## config.mk

```make
export PLATFORM = asap7
export DESIGN_NAME = tick_countdown_flat
export DESIGN_NICKNAME = d
export VERILOG_FILES = /design/src/rtl/tick_countdown_if.sv /design/src/rtl/tick_countdown.sv /design/src/flat_wrapper.sv
export SDC_FILE = /design/constraint.sdc
export NUM_CORES = 1
export LEC_CHECK = 0
export BUFFER_PORTS_ARGS = -buffer_cell BUFx2_ASAP7_75t_R
export CORE_AREA = 0.5 0.5 6.8 7.6
export CORNER = TC
export CTS_CLUSTER_SIZE = 14
export DETAILED_ROUTE_END_ITERATION = 12
export DIE_AREA = 0 0 7.3 8.1
export PLACE_DENSITY = 0.8
export RECOVER_POWER = 25
export SLEW_MARGIN = 20
export SYNTH_ARGS = -nofsm -noshare
export SYNTH_HDL_FRONTEND = slang
export SYNTH_SLANG_ARGS = --single-unit
```

## constraint.sdc

```tcl
# times in ps, capacitances in fF
create_clock -name clk -period 640 [get_ports clk]
set_input_delay 128 -clock clk [delete_from_list [all_inputs] [get_ports clk]]
set_output_delay 128 -clock clk [all_outputs]
set_load 2 [all_outputs]
```

## src/rtl/tick_countdown_if.sv

```systemverilog
// Control and status bundle for tick_countdown: the master issues load/start/pause
// strobes and the timer (slave) reports count, tick, busy, done and state.
interface tick_countdown_if #(
    parameter int WIDTH = 8
);
    logic             load;
    logic [WIDTH-1:0] load_value;
    logic             start;
    logic             pause;
    logic [WIDTH-1:0] count;
    logic             tick;
    logic             busy;
    logic             done;
    logic [1:0]       state;

    modport master (
        output load, load_value, start, pause,
        input  count, tick, busy, done, state
    );

    modport slave (
        input  load, load_value, start, pause,
        output count, tick, busy, done, state
    );
endinterface

```

## src/rtl/tick_countdown.sv

```systemverilog
// Synchronises a slow divided square wave into clk, turns its edges into tick
// enables and uses them to drive a loadable start/pause countdown timer.
module tick_countdown #(
    parameter int WIDTH       = 8,
    parameter bit BOTH_EDGES  = 1'b1,
    parameter bit AUTO_RELOAD = 1'b0
) (
    input  logic         clk,
    input  logic         rst,
    input  logic         div_in,
    tick_countdown_if.slave bus
);
    typedef enum logic [1:0] {
        IDLE  = 2'd0,
        RUN   = 2'd1,
        PAUSE = 2'd2,
        DONE  = 2'd3
    } state_t;

    logic             s1_reg, s2_reg, s3_reg;
    logic [1:0]       prime_reg;
    logic             edge_raw;
    logic             div_edge;
    logic             tick_reg;
    logic             done_reg;
    logic [WIDTH-1:0] count_reg;
    logic [WIDTH-1:0] reload_reg;
    state_t           state_reg;

    generate
        if (BOTH_EDGES) begin : g_both_edges
            assign edge_raw = s2_reg ^ s3_reg;
        end else begin : g_rise_edge
            assign edge_raw = s2_reg & ~s3_reg;
        end
    endgenerate

    // s3 only holds a genuine sample once three edges have passed since reset,
    // so edges are suppressed until then; a high div_in at reset gives no tick.
    assign div_edge = edge_raw & (prime_reg == 2'd3);

    always_ff @(posedge clk or posedge rst) begin
        if (rst) begin
            s1_reg    <= 1'b0;
            s2_reg    <= 1'b0;
            s3_reg    <= 1'b0;
            prime_reg <= 2'd0;
            tick_reg  <= 1'b0;
        end else begin
            s1_reg   <= div_in;
            s2_reg   <= s1_reg;
            s3_reg   <= s2_reg;
            tick_reg <= div_edge;
            if (prime_reg != 2'd3) begin
                prime_reg <= prime_reg + 2'd1;
            end
        end
    end

    always_ff @(posedge clk or posedge rst) begin
        if (rst) begin
            state_reg  <= IDLE;
            count_reg  <= '0;
            reload_reg <= '0;
            done_reg   <= 1'b0;
        end else begin
            done_reg <= 1'b0;
            if (bus.load) begin
                count_reg  <= bus.load_value;
                reload_reg <= bus.load_value;
                state_reg  <= IDLE;
            end else begin
                case (state_reg)
                    IDLE: begin
                        if (!bus.pause && bus.start) begin
                            if (count_reg != '0) begin
                                state_reg <= RUN;
                            end else begin
                                state_reg <= DONE;
                                done_reg  <= 1'b1;
                            end
                        end
                    end
                    RUN: begin
                        // A pause wins over an edge arriving in the same cycle.
                        if (bus.pause) begin
                            state_reg <= PAUSE;
                        end else if (div_edge) begin
                            if (count_reg <= WIDTH'(1)) begin
                                done_reg <= 1'b1;
                                if (AUTO_RELOAD && (reload_reg != '0)) begin
                                    count_reg <= reload_reg;
                                end else begin
                                    count_reg <= '0;
                                    state_reg <= DONE;
                                end
                            end else begin
                                count_reg <= count_reg - WIDTH'(1);
                            end
                        end
                    end
                    PAUSE: begin
                        if (!bus.pause && bus.start) begin
                            state_reg <= RUN;
                        end
                    end
                    DONE: begin
                        if (!bus.pause && bus.start) begin
                            if (reload_reg != '0) begin
                                count_reg <= reload_reg;
                                state_reg <= RUN;
                            end else begin
                                done_reg <= 1'b1;
                            end
                        end
                    end
                    default: state_reg <= IDLE;
                endcase
            end
        end
    end

    assign bus.count = count_reg;
    assign bus.tick  = tick_reg;
    assign bus.done  = done_reg;
    assign bus.state = state_reg;
    assign bus.busy  = (state_reg == RUN) || (state_reg == PAUSE);
endmodule
```

## src/flat_wrapper.sv

```systemverilog
// flat-port wrapper written by rule: the top's interface ports become plain ports
module tick_countdown_flat 
#(
    parameter int WIDTH       = 8,
    parameter bit BOTH_EDGES  = 1'b1,
    parameter bit AUTO_RELOAD = 1'b0
)
  (clk, rst, div_in, bus_load, bus_load_value, bus_start, bus_pause, bus_count, bus_tick, bus_busy, bus_done, bus_state);
  tick_countdown_if #(.WIDTH(WIDTH)) bus_i ();
  input  logic clk;
  input  logic rst;
  input  logic div_in;
  input wire logic [$bits(bus_i.load)-1:0] bus_load;
  input wire logic [$bits(bus_i.load_value)-1:0] bus_load_value;
  input wire logic [$bits(bus_i.start)-1:0] bus_start;
  input wire logic [$bits(bus_i.pause)-1:0] bus_pause;
  output wire logic [$bits(bus_i.count)-1:0] bus_count;
  output wire logic [$bits(bus_i.tick)-1:0] bus_tick;
  output wire logic [$bits(bus_i.busy)-1:0] bus_busy;
  output wire logic [$bits(bus_i.done)-1:0] bus_done;
  output wire logic [$bits(bus_i.state)-1:0] bus_state;
  assign bus_i.load = bus_load;
  assign bus_i.load_value = bus_load_value;
  assign bus_i.start = bus_start;
  assign bus_i.pause = bus_pause;
  assign bus_count = bus_i.count;
  assign bus_tick = bus_i.tick;
  assign bus_busy = bus_i.busy;
  assign bus_done = bus_i.done;
  assign bus_state = bus_i.state;
  tick_countdown #(.WIDTH(WIDTH), .BOTH_EDGES(BOTH_EDGES), .AUTO_RELOAD(AUTO_RELOAD)) u_core (.clk(clk), .rst(rst), .div_in(div_in), .bus(bus_i));
endmodule
```

==> results of run 1 <==
## cell type report
type | count | area, um2
Clock buffer | 4 | 0.2916
Fill cell | 211 | 18.84
Inverter | 19 | 0.8456
Multi-Input combinational cell | 88 | 9.637
Sequential cell | 25 | 9.477
Tap cell | 52 | 1.516
Tie cell | 25 | 1.094
Timing Repair Buffer | 26 | 1.895
## metal layers
layer	vias up	routed length [um]	GRT usage, %
M1	558	-	-
M2	793	124	17.08
M3	78	201	17.78
M4	24	24	1.622
M5	0	18	3.466
M6	0	0	0
M7	-	0	0
## final timing paths
kind                                      from                    to  slack [ps]  depth (start not counted)
max in group asynchronous                  rst  u_core.reload_reg[0]         479                          2
setup / recovery           u_core.bus.state[0]              bus_busy         294                          2
min in group asynchronous                  rst   u_core.prime_reg[1]         126                          2
hold / removal                   u_core.s1_reg         u_core.s2_reg          45                          1
hold reg to reg                  u_core.s1_reg         u_core.s2_reg          45                          1
setup reg to reg           u_core.bus.state[1]   u_core.bus.count[0]         338                          5
## metrics by stage
stage	total power, mW	cells	cell area [um2]	util [%]
floorplan	0.08698	163	21.74	-
global placement	0.09547	235	24.52	56.25
detailed placement	0.09626	235	24.52	56.25
CTS	0.1151	239	24.82	56.92
global route	0.1182	239	24.76	56.79
finish	0.1145	239	24.76	56.79
## kinds of logic after synthesis
| family | count (synthesis) | share of synthesized area, % |
|---|---|---|
| simple gates | 44 | 21.00 |
| xor+xnor | 2 | 1.550 |
| flops | 25 | 45.81 |
| compound gates | 42 | 24.31 |
| other cells | 1 | 0.2114 |
| buf+inv | 25 | 7.118 |
## synth_stat cells, types with 2 or more instances
master / n
AND2x2: 4
AND3x1: 6
AND4x2: 3
AND5x1: 3
AO21x1: 11
AO221x1: 2
AO22x2: 5
AO32x1: 5
BUFx2: 3
BUFx6f: 2
DFFASRHQNx1: 25
INVx1: 18
NAND2x1: 14
NAND3x1: 2
NOR2x1: 4
OA21x2: 10
OAI21x1: 2
OR3x1: 3
XOR2x2: 2
## power breakdown
| group | switching (mW) | leakage, nW | internal (mW) |
|---|---|---|---|
| logic | 0.0209 | 9.91 | 0.0198 |
| registers | 0.00829 | 4.50 | 0.0460 |
| clock network | 0.0131 | 0.273 | 0.00640 |
| total | 0.0422 | 14.7 | 0.0723 |
## worst register-to-register path, delay by kind of cell, from the launching register on
kind | cells | stage delay [ps]
flops | 1 | 97
simple gates | 3 | 131
compound gates | 2 | 60
==> results.yml, run 1 <==
cells_and_area:
  nNetsFinal: 202
  final_common_cell: "BUFx2"
  syn2layout_area_growth_pct: 19.66
  final_cell_mix: "30 x BUFx2, 25 x DFFASRHQNx1, 25 x TIEHIx1, 18 x INVx1, 14 x NAND2x1"
  n_antenna_cell: 0
  drive_gt1_share_pct: 33.16
yosys:
  synthArstFlopShare_pct: 100.0
  synth.avg_cell_area_um2: 0.1488
  synth_largest_area_cell: "DFFASRHQNx1"
  syn_area_um2: 20.69
  synthFlopType: "DFFASRHQNx1"
  ys_warn_count: 1
  ys_types: 34
  ys_top_cells_by_area: "DFFASRHQNx1 46%, NAND2x1 5.9%, OA21x2 4.9%"
  synth_cells: 139
  ys_seq_area_share_pct: 45.81
  ys_seq_elements: 25
  yosysTopAreaCellShare_pct: 45.81
sta:
  fmax_ghz: 2.890
  rsz0062_at_grt: "no"
  clock_skew_ps: 4.552
  hold_violations: 0
  post-route-min-period_ps: 346.0
  finalSetupViolCount: 0
  slew_violations: 0
  setup_ws_ps: 294.0
  worst_pin_slew_ps: 210.0
  max_slew_margin_pct: 34.39
  holdWs_ps: 44.94
  setup_tns_ps: 0
  post-route-period-util_pct: 54.07
global_route:
  grt_pass1_vias: 1466
  grt_max_degree: 26
  grt_overflow: 0
  grt_pass1_wl_um: 609
  track_usage_pct: 8.234
detailed_routing:
  drc: 0
  drt_iter0_markers: 23
  routed_wl_um: 369
  drt-wirelength-per-cell_um: 1.544
  drt.antenna.violating_nets: 0
  firstDrtPassIters: 3
  via_count: 1453
  via_per_inst: 6.079
placement:
  dp_hpwl_um: 292.1
  dp_slack_ps: 285.6
  io_buffers: 26
  gp_congestion: 0.5023
cts:
  cts_setup_buffers: 0
  hold_buffers: 0
  ctsResizeCount: 0
  insertion_delay_ps: 49
  clock_sinks: 25
  clock_path_buffers: 2
  clk_pin_slew_worst_paths_ps: 39
  cts_made_buffers: 3
  htreeDepth: 1
  root_buffer: "BUFx2"
  cts_tree: "done"
die:
  ioPinCount: 27
  start_util_pct: 47.46
  num_rows: 26
  die_y_um: 8.100
  die_x_um: 7.300
  core_um2: 43.59
  fp.dieArea_um2: 59.13
critical_path:
  cp.required_ps: 512
  criticalPathCategory: "flip-flop to primary output"
  path_delay_family: "flip-flops"
  path_max_fanout: 9
  cpPeakStageDelay_ps: 99
  endpoint_kind: "primary output"
  slowest_stage: "DFFASRHQNx1"
  path_buf_inv: 1
  crit_arrival_ps: 218
  crit_chain: "XOR2x2 -> BUFx2"
  critPathLaunchType: "flip-flop"
hold_path:
  min_path_type: "flip-flop to flip-flop"
run:
  cap_violations: 0
power_and_ir_drop:
  power.density_mw_per_mm2: 4626
  vdd_ir_drop_max_mv: 1.022
  p_leak_nw: 14.68
run_status:
  status: "completed"
(Power assumes the default switching activity.)
==> inputs of run 2 (changes only) <==
Clock period 640 ps to 360 ps, I/O delays scaled along.
==> run 2 against run 1 <==
Effect of this change: sequential power increased by 76%; clock power up 82%; non-clock buffer count increased by 2; clock-buffer cell count unchanged; wire length rose by 1.9%; utilization rose by 0.54 points; setup slack worse by 230 ps; sequential share of layout area is 0.36 points lower; via count is 1.2% higher.
==> results.yml, run 2 (synthesized netlist as in run 1, its figures left out) <==
sta:
  fmax_ghz: 3.352
  rsz0062_at_grt: "no"
  hold_violations: 0
  worst_pin_slew_ps: 211.3
  post-route-min-period_ps: 298.3
  slew_violations: 0
  post-route-period-util_pct: 82.86
  setup_tns_ps: 0
  finalSetupViolCount: 0
  max_slew_margin_pct: 33.98
  clock_skew_ps: 4.173
cells_and_area:
  final_cell_mix: "30 x BUFx2, 25 x DFFASRHQNx1, 25 x TIEHIx1, 18 x INVx1, 14 x NAND2x1"
  nNetsFinal: 204
  drive_gt1_share_pct: 33.86
  final_common_cell: "BUFx2"
  syn2layout_area_growth_pct: 20.79
  n_fill_cell: 234
  n_antenna_cell: 0
power_and_ir_drop:
  vdd_ir_drop_max_mv: 1.722
  p_leak_nw: 14.98
  p_clk_share_pct: 17.2
  swShare_pct: 37.08
  power.density_mw_per_mm2: 8228
  p_sw_mw: 0.07623
  power_mw: 0.2056
  p_int_mw: 0.1294
  combPwrFrac_pct: 36.3
  seqPwrFrac_pct: 46.5
critical_path:
  rr_startpoint: "u_core.bus.state[1]"
  critPathLaunchType: "flip-flop"
  cp.required_ps: 396
  criticalPathCategory: "flip-flop to flip-flop"
  crit_arrival_ps: 334
  reg2reg_to: "u_core.bus.count[2]"
  rrSetupSlack_ps: 62
  crit_start: "u_core.bus.state[1]"
  endpoint_kind: "flip-flop"
  endpoint: "u_core.bus.count[2]"
  path_max_fanout: 13
  rr_worst_depth: 5
detailed_routing:
  wl_m2_um: 126
  drt-wirelength-per-cell_um: 1.560
  top_layer_used: "M5"
  wl_m3_um: 191
  via_per_inst: 6.104
  drc: 0
  drt.antenna.violating_nets: 0
  routed_wl_um: 376
  wl_m4_um: 38
  drt_iter0_markers: 32
  firstDrtPassIters: 3
  via_count: 1471
die:
  die_x_um: 7.300
  core_um2: 43.59
  die_y_um: 8.100
  fp.dieArea_um2: 59.13
  ioPinCount: 27
  start_util_pct: 47.46
  num_rows: 26
run_status:
  status: "completed"
cts:
  clk_pin_slew_worst_paths_ps: 41
  htreeDepth: 1
  cts_tree: "done"
  cts_setup_buffers: 0
  ctsResizeCount: 0
  clock_sinks: 25
  cts_made_buffers: 3
  root_buffer: "BUFx2"
  hold_buffers: 0
  insertion_delay_ps: 50
  clock_path_buffers: 2
placement:
  dp_hpwl_um: 292
  io_buffers: 26
  gp_congestion: 0.5091
run:
  cap_violations: 0
hold_path:
  min_path_type: "primary input to flip-flop"
global_route:
  grt_max_degree: 26
  grt_pass1_wl_um: 616
  grt_pass1_vias: 1382
  grt_overflow: 0
  track_usage_pct: 8.478
==> run 2: cell count changes in the layout (fill, tap and decap cells not counted) <==
cell | previous run | this run
AND2x4 | 0 | 1
AND2x2 | 5 | 4
BUFx3 | 0 | 2
==> run 2: how the worst min path moves through the flow <==
stage	cells after the start	slack (ps)	startpoint	endpoint
2_1_floorplan	1	47	u_core.s1_reg	u_core.s2_reg
3_3_place_gp	1	48	u_core.s1_reg	u_core.s2_reg
3_5_place_dp	1	49	u_core.s1_reg	u_core.s2_reg
4_1_cts	1	13	div_in	u_core.s1_reg
5_1_grt	1	11	div_in	u_core.s1_reg
6_report	1	14	div_in	u_core.s1_reg
==> run 2: worst max-delay path, stage by stage, from the launching register on <==
cell,delay (ps)
DFFASRHQNx1,98
NOR2x1,37
OR2x2,48
NOR2x1,40
AO32x1,35
AO22x2,24
==> run 2: metrics by stage <==
step / area (um2) / hold WS [ps] / setup slack, ps / cells / util [%]
after floorplan: 21.74 / 46.63 / 87.25 / 163 / -
after global placement: 24.70 / 47.65 / 76.55 / 237 / 56.66
after detailed placement: 24.70 / 48.82 / 74.36 / 237 / 56.66
after CTS: 24.99 / 12.66 / 65.35 / 241 / 57.32
after global routing: 24.99 / 10.92 / 54.36 / 241 / 57.32
final: 24.99 / 14.25 / 61.71 / 241 / 57.32
==> run 2: final cells by class <==
| class | instances | area (um2) | area share [%] |
|---|---|---|---|
| clock buffer | 4 | 0.2916 | 1.167 |
| inverter | 19 | 0.8456 | 3.384 |
| multi-input combinational | 88 | 9.696 | 38.80 |
| sequential | 25 | 9.477 | 37.92 |
| tap | 52 | 1.516 | 6.068 |
| tie | 25 | 1.094 | 4.376 |
| timing repair buffer | 28 | 2.070 | 8.285 |
==> run 2: per-layer routing <==
layer / up-vias / global-route usage (%)
M3: 102 / 16.38
M2: 784 / 19.55
M1: 562 / -
M6: 0 / 0
M4: 23 / 2.286
M5: 0 / 3.540
M7: - / 0
==> run 2: power groups by stage <==
| stage | Clock (mW) | Sequential (mW) | Combinational, mW |
|---|---|---|---|
| after CTS | 0.0365 | 0.0953 | 0.0748 |
| after global placement | 0 | 0.0972 | 0.0735 |
| after floorplan | 0 | 0.0946 | 0.0600 |
| after detailed placement | 0 | 0.0977 | 0.0744 |
| after global routing | 0.0381 | 0.0965 | 0.0781 |
| final | 0.0354 | 0.0956 | 0.0746 |
==> inputs of run 3 (changes only) <==
Settings changed: ABC_AREA set to 1, CORE_AREA 0.5 0.5 6.8 7.6 to 0.5 0.5 7.3 8.1, DIE_AREA 0 0 7.3 8.1 to 0 0 7.8 8.6.
Clock period 360 ps to 315 ps, I/O delays scaled along.
==> run 3 against run 2 <==
Effect of this change: hold slack improved by 8.1 ps; combinational power increased by 150%; critical path type is now flip-flop to primary output; final cell count increased by 19%; wire length increased by 4.0%; largest cell class unchanged; synthesized cell count increased by 27%; highest routed layer unchanged.
==> results.yml, run 3 <==
detailed_routing:
  via_count: 1553
  firstDrtPassIters: 2
  drt-wirelength-per-cell_um: 1.367
  drt.antenna.violating_nets: 0
  drt_iter0_markers: 15
  via_per_inst: 5.430
  routed_wl_um: 391
  drc: 0
yosys:
  synth_comb_area_leader: "simple AND/OR/NAND/NOR gates"
  synthTopCellsByCount: "28 x NOR2x1, 25 x DFFASRHQNx1, 20 x INVx1, 20 x NAND2x1, 16 x OAI21x1"
  synth_cells: 177
  synthArstFlopShare_pct: 100.0
  synthFlopType: "DFFASRHQNx1"
  yosysMostFrequentCell: "NOR2x1"
  ys_seq_elements: 25
  yosysTopAreaCellShare_pct: 39.23
  synth_fa_ha_area_share_pct: 0
  ys_seq_area_share_pct: 39.23
  ys_types: 26
  synth_largest_area_cell: "DFFASRHQNx1"
  synth-compound-area-share_pct: 20.40
  synth.avg_cell_area_um2: 0.1365
  ys_top_cells_by_area: "DFFASRHQNx1 39%, NOR2x1 10%, OAI21x1 7.7%"
  synth_xor_area_share_pct: 5.311
  syn_area_um2: 24.16
  ys_warn_count: 1
  synth-simple-area-share_pct: 26.86
sta:
  finalSetupViolCount: 0
  max_slew_margin_pct: 33.17
  fmax_ghz: 3.362
  post-route-period-util_pct: 94.43
  hold_violations: 0
  clock_skew_ps: 5.252
  worst_pin_slew_ps: 213.8
  setup_ws_ps: 17.53
  post-route-min-period_ps: 297.5
  rsz0062_at_grt: "no"
  setup_tns_ps: 0
  slew_violations: 0
cts:
  htreeDepth: 1
  cts_setup_buffers: 0
  cts_tree: "done"
  clock_sinks: 25
  clock_path_buffers: 2
  root_buffer: "BUFx2"
  clk_pin_slew_worst_paths_ps: 43
  insertion_delay_ps: 51
  cts_made_buffers: 3
power_and_ir_drop:
  vdd_ir_drop_max_mv: 2.366
  p_int_mw: 0.2010
  combPwrFrac_pct: 51.9
  swShare_pct: 43.56
  power.density_mw_per_mm2: 12320
  seqPwrFrac_pct: 33.6
  power_mw: 0.3562
  p_sw_mw: 0.1551
  p_leak_nw: 17.79
  p_clk_share_pct: 14.6
critical_path:
  endpoint_kind: "primary output"
  crit_start: "u_core.bus.state[0]"
  cpPeakStageDelay_ps: 78
  crit_chain: "BUFx3 -> XOR2x2 -> BUFx2"
  path_max_fanout: 7
  rr_startpoint: "u_core.bus.state[1]"
  slowest_stage: "DFFASRHQNx1"
  cp.required_ps: 252
  rr_worst_depth: 7
  crit_arrival_ps: 234
  reg2reg_to: "u_core.bus.count[0]"
  criticalPathCategory: "flip-flop to primary output"
  rrSetupSlack_ps: 38
  critPathLaunchType: "flip-flop"
hold_path:
  min_from: "div_in"
  min_path_type: "primary input to flip-flop"
  hold_depth: 2
  hold_end: "u_core.s1_reg"
global_route:
  grt_max_degree: 26
  grt_pass1_vias: 1508
  grt_overflow: 0
  grt_pass1_wl_um: 656
  track_usage_pct: 7.837
run:
  cap_violations: 0
cells_and_area:
  final_common_cell: "BUFx2"
  final_util_pct: 56.66
  syn2layout_area_growth_pct: 19.67
  final_cell_mix: "30 x BUFx2, 28 x NOR2x1, 25 x DFFASRHQNx1, 25 x TIEHIx1"
  n_antenna_cell: 0
  nNetsFinal: 245
  drive_gt1_share_pct: 27.39
placement:
  io_buffers: 26
  gp_congestion: 0.5006
  dp_slack_ps: 40.91
  dp_hpwl_um: 319.3
die:
  die_y_um: 8.600
  core_um2: 51.03
  die_x_um: 7.800
  fp.dieArea_um2: 67.08
  start_util_pct: 47.34
  ioPinCount: 27
  num_rows: 28
run_status:
  status: "completed"
==> run 3: cell types whose count changed after synthesis, moves of 4 or more <==
cell	delta
AND2x2	+4
AND3x1	-5
AO22x2	-5
AO32x1	-5
AOI21x1	+14
NAND2x1	+6
NOR2x1	+24
OA21x2	-8
OAI21x1	+14
XOR2x2	+6
==> run 3: how the worst max path moves through the flow <==
stage / end / slack, ps
finish: bus_busy / 18
global route: bus_busy / 10
CTS: bus_busy / 16
detailed placement: u_core.bus.count[0] / 41
global placement: u_core.bus.count[6] / 43
floorplan: u_core.bus.count[0] / 73
==> run 3: power groups by stage <==
stage	clock (mW)	sequential (mW)	combinational, mW
after floorplan	0	0.117	0.159
after global placement	0	0.122	0.184
after detailed placement	0	0.123	0.185
after CTS	0.0533	0.120	0.185
after global routing	0.0566	0.121	0.194
final	0.0518	0.120	0.185
==> run 3: cells by family (layout without fill, tap and decap cells) <==
family | Yosys count | after routing
flops | 25 | 25
xor+xnor | 8 | 8
other cells | 1 | 25
buf+inv | 30 | 59
compound gates | 45 | 45
simple gates | 68 | 68
==> run 3: routing by layer <==
metal  up-vias  routed length, um  GRT usage (%)
M3          53                212          16.13
M6           0                  0              0
M4          16                 22          1.996
M1         634                  -              -
M7           -                  0              0
M5           0                 11          2.397
M2         850                145          17.63
==> run 3: critical path, delay by kind of cell, from the launching register on <==
kind	cells	cell delay, ps
XOR/XNOR	1	43
buffers and inverters	2	63
flip-flops	1	78
==> run 3: final cells by class <==
class | instances | area [um2]
clock buffers | 4 | 0.4228
fillers | 299 | 22.12
inverters | 25 | 1.356
multi-input cells | 121 | 12.70
flip-flops and latches | 25 | 9.477
well taps | 56 | 1.633
tie cells | 25 | 1.094
repair buffers | 30 | 2.231
==> run 3: timing repair <==
| item | CTS | global route |
|---|---|---|
| hold buffers | 0 | 1 |
| gates resized for setup | 0 | 0 |
| hold endpoints to repair | 0 | 1 |
==> run 3: through the flow <==
stage / cell area (um2) / hold slack (ps) / cells
finish: 28.91 / 22.31 / 286
global route: 28.91 / 16.56 / 286
CTS: 28.84 / 3.666 / 285
detailed placement: 28.42 / 50.05 / 281
global placement: 28.42 / 47.55 / 281
floorplan: 25.21 / 46.63 / 201
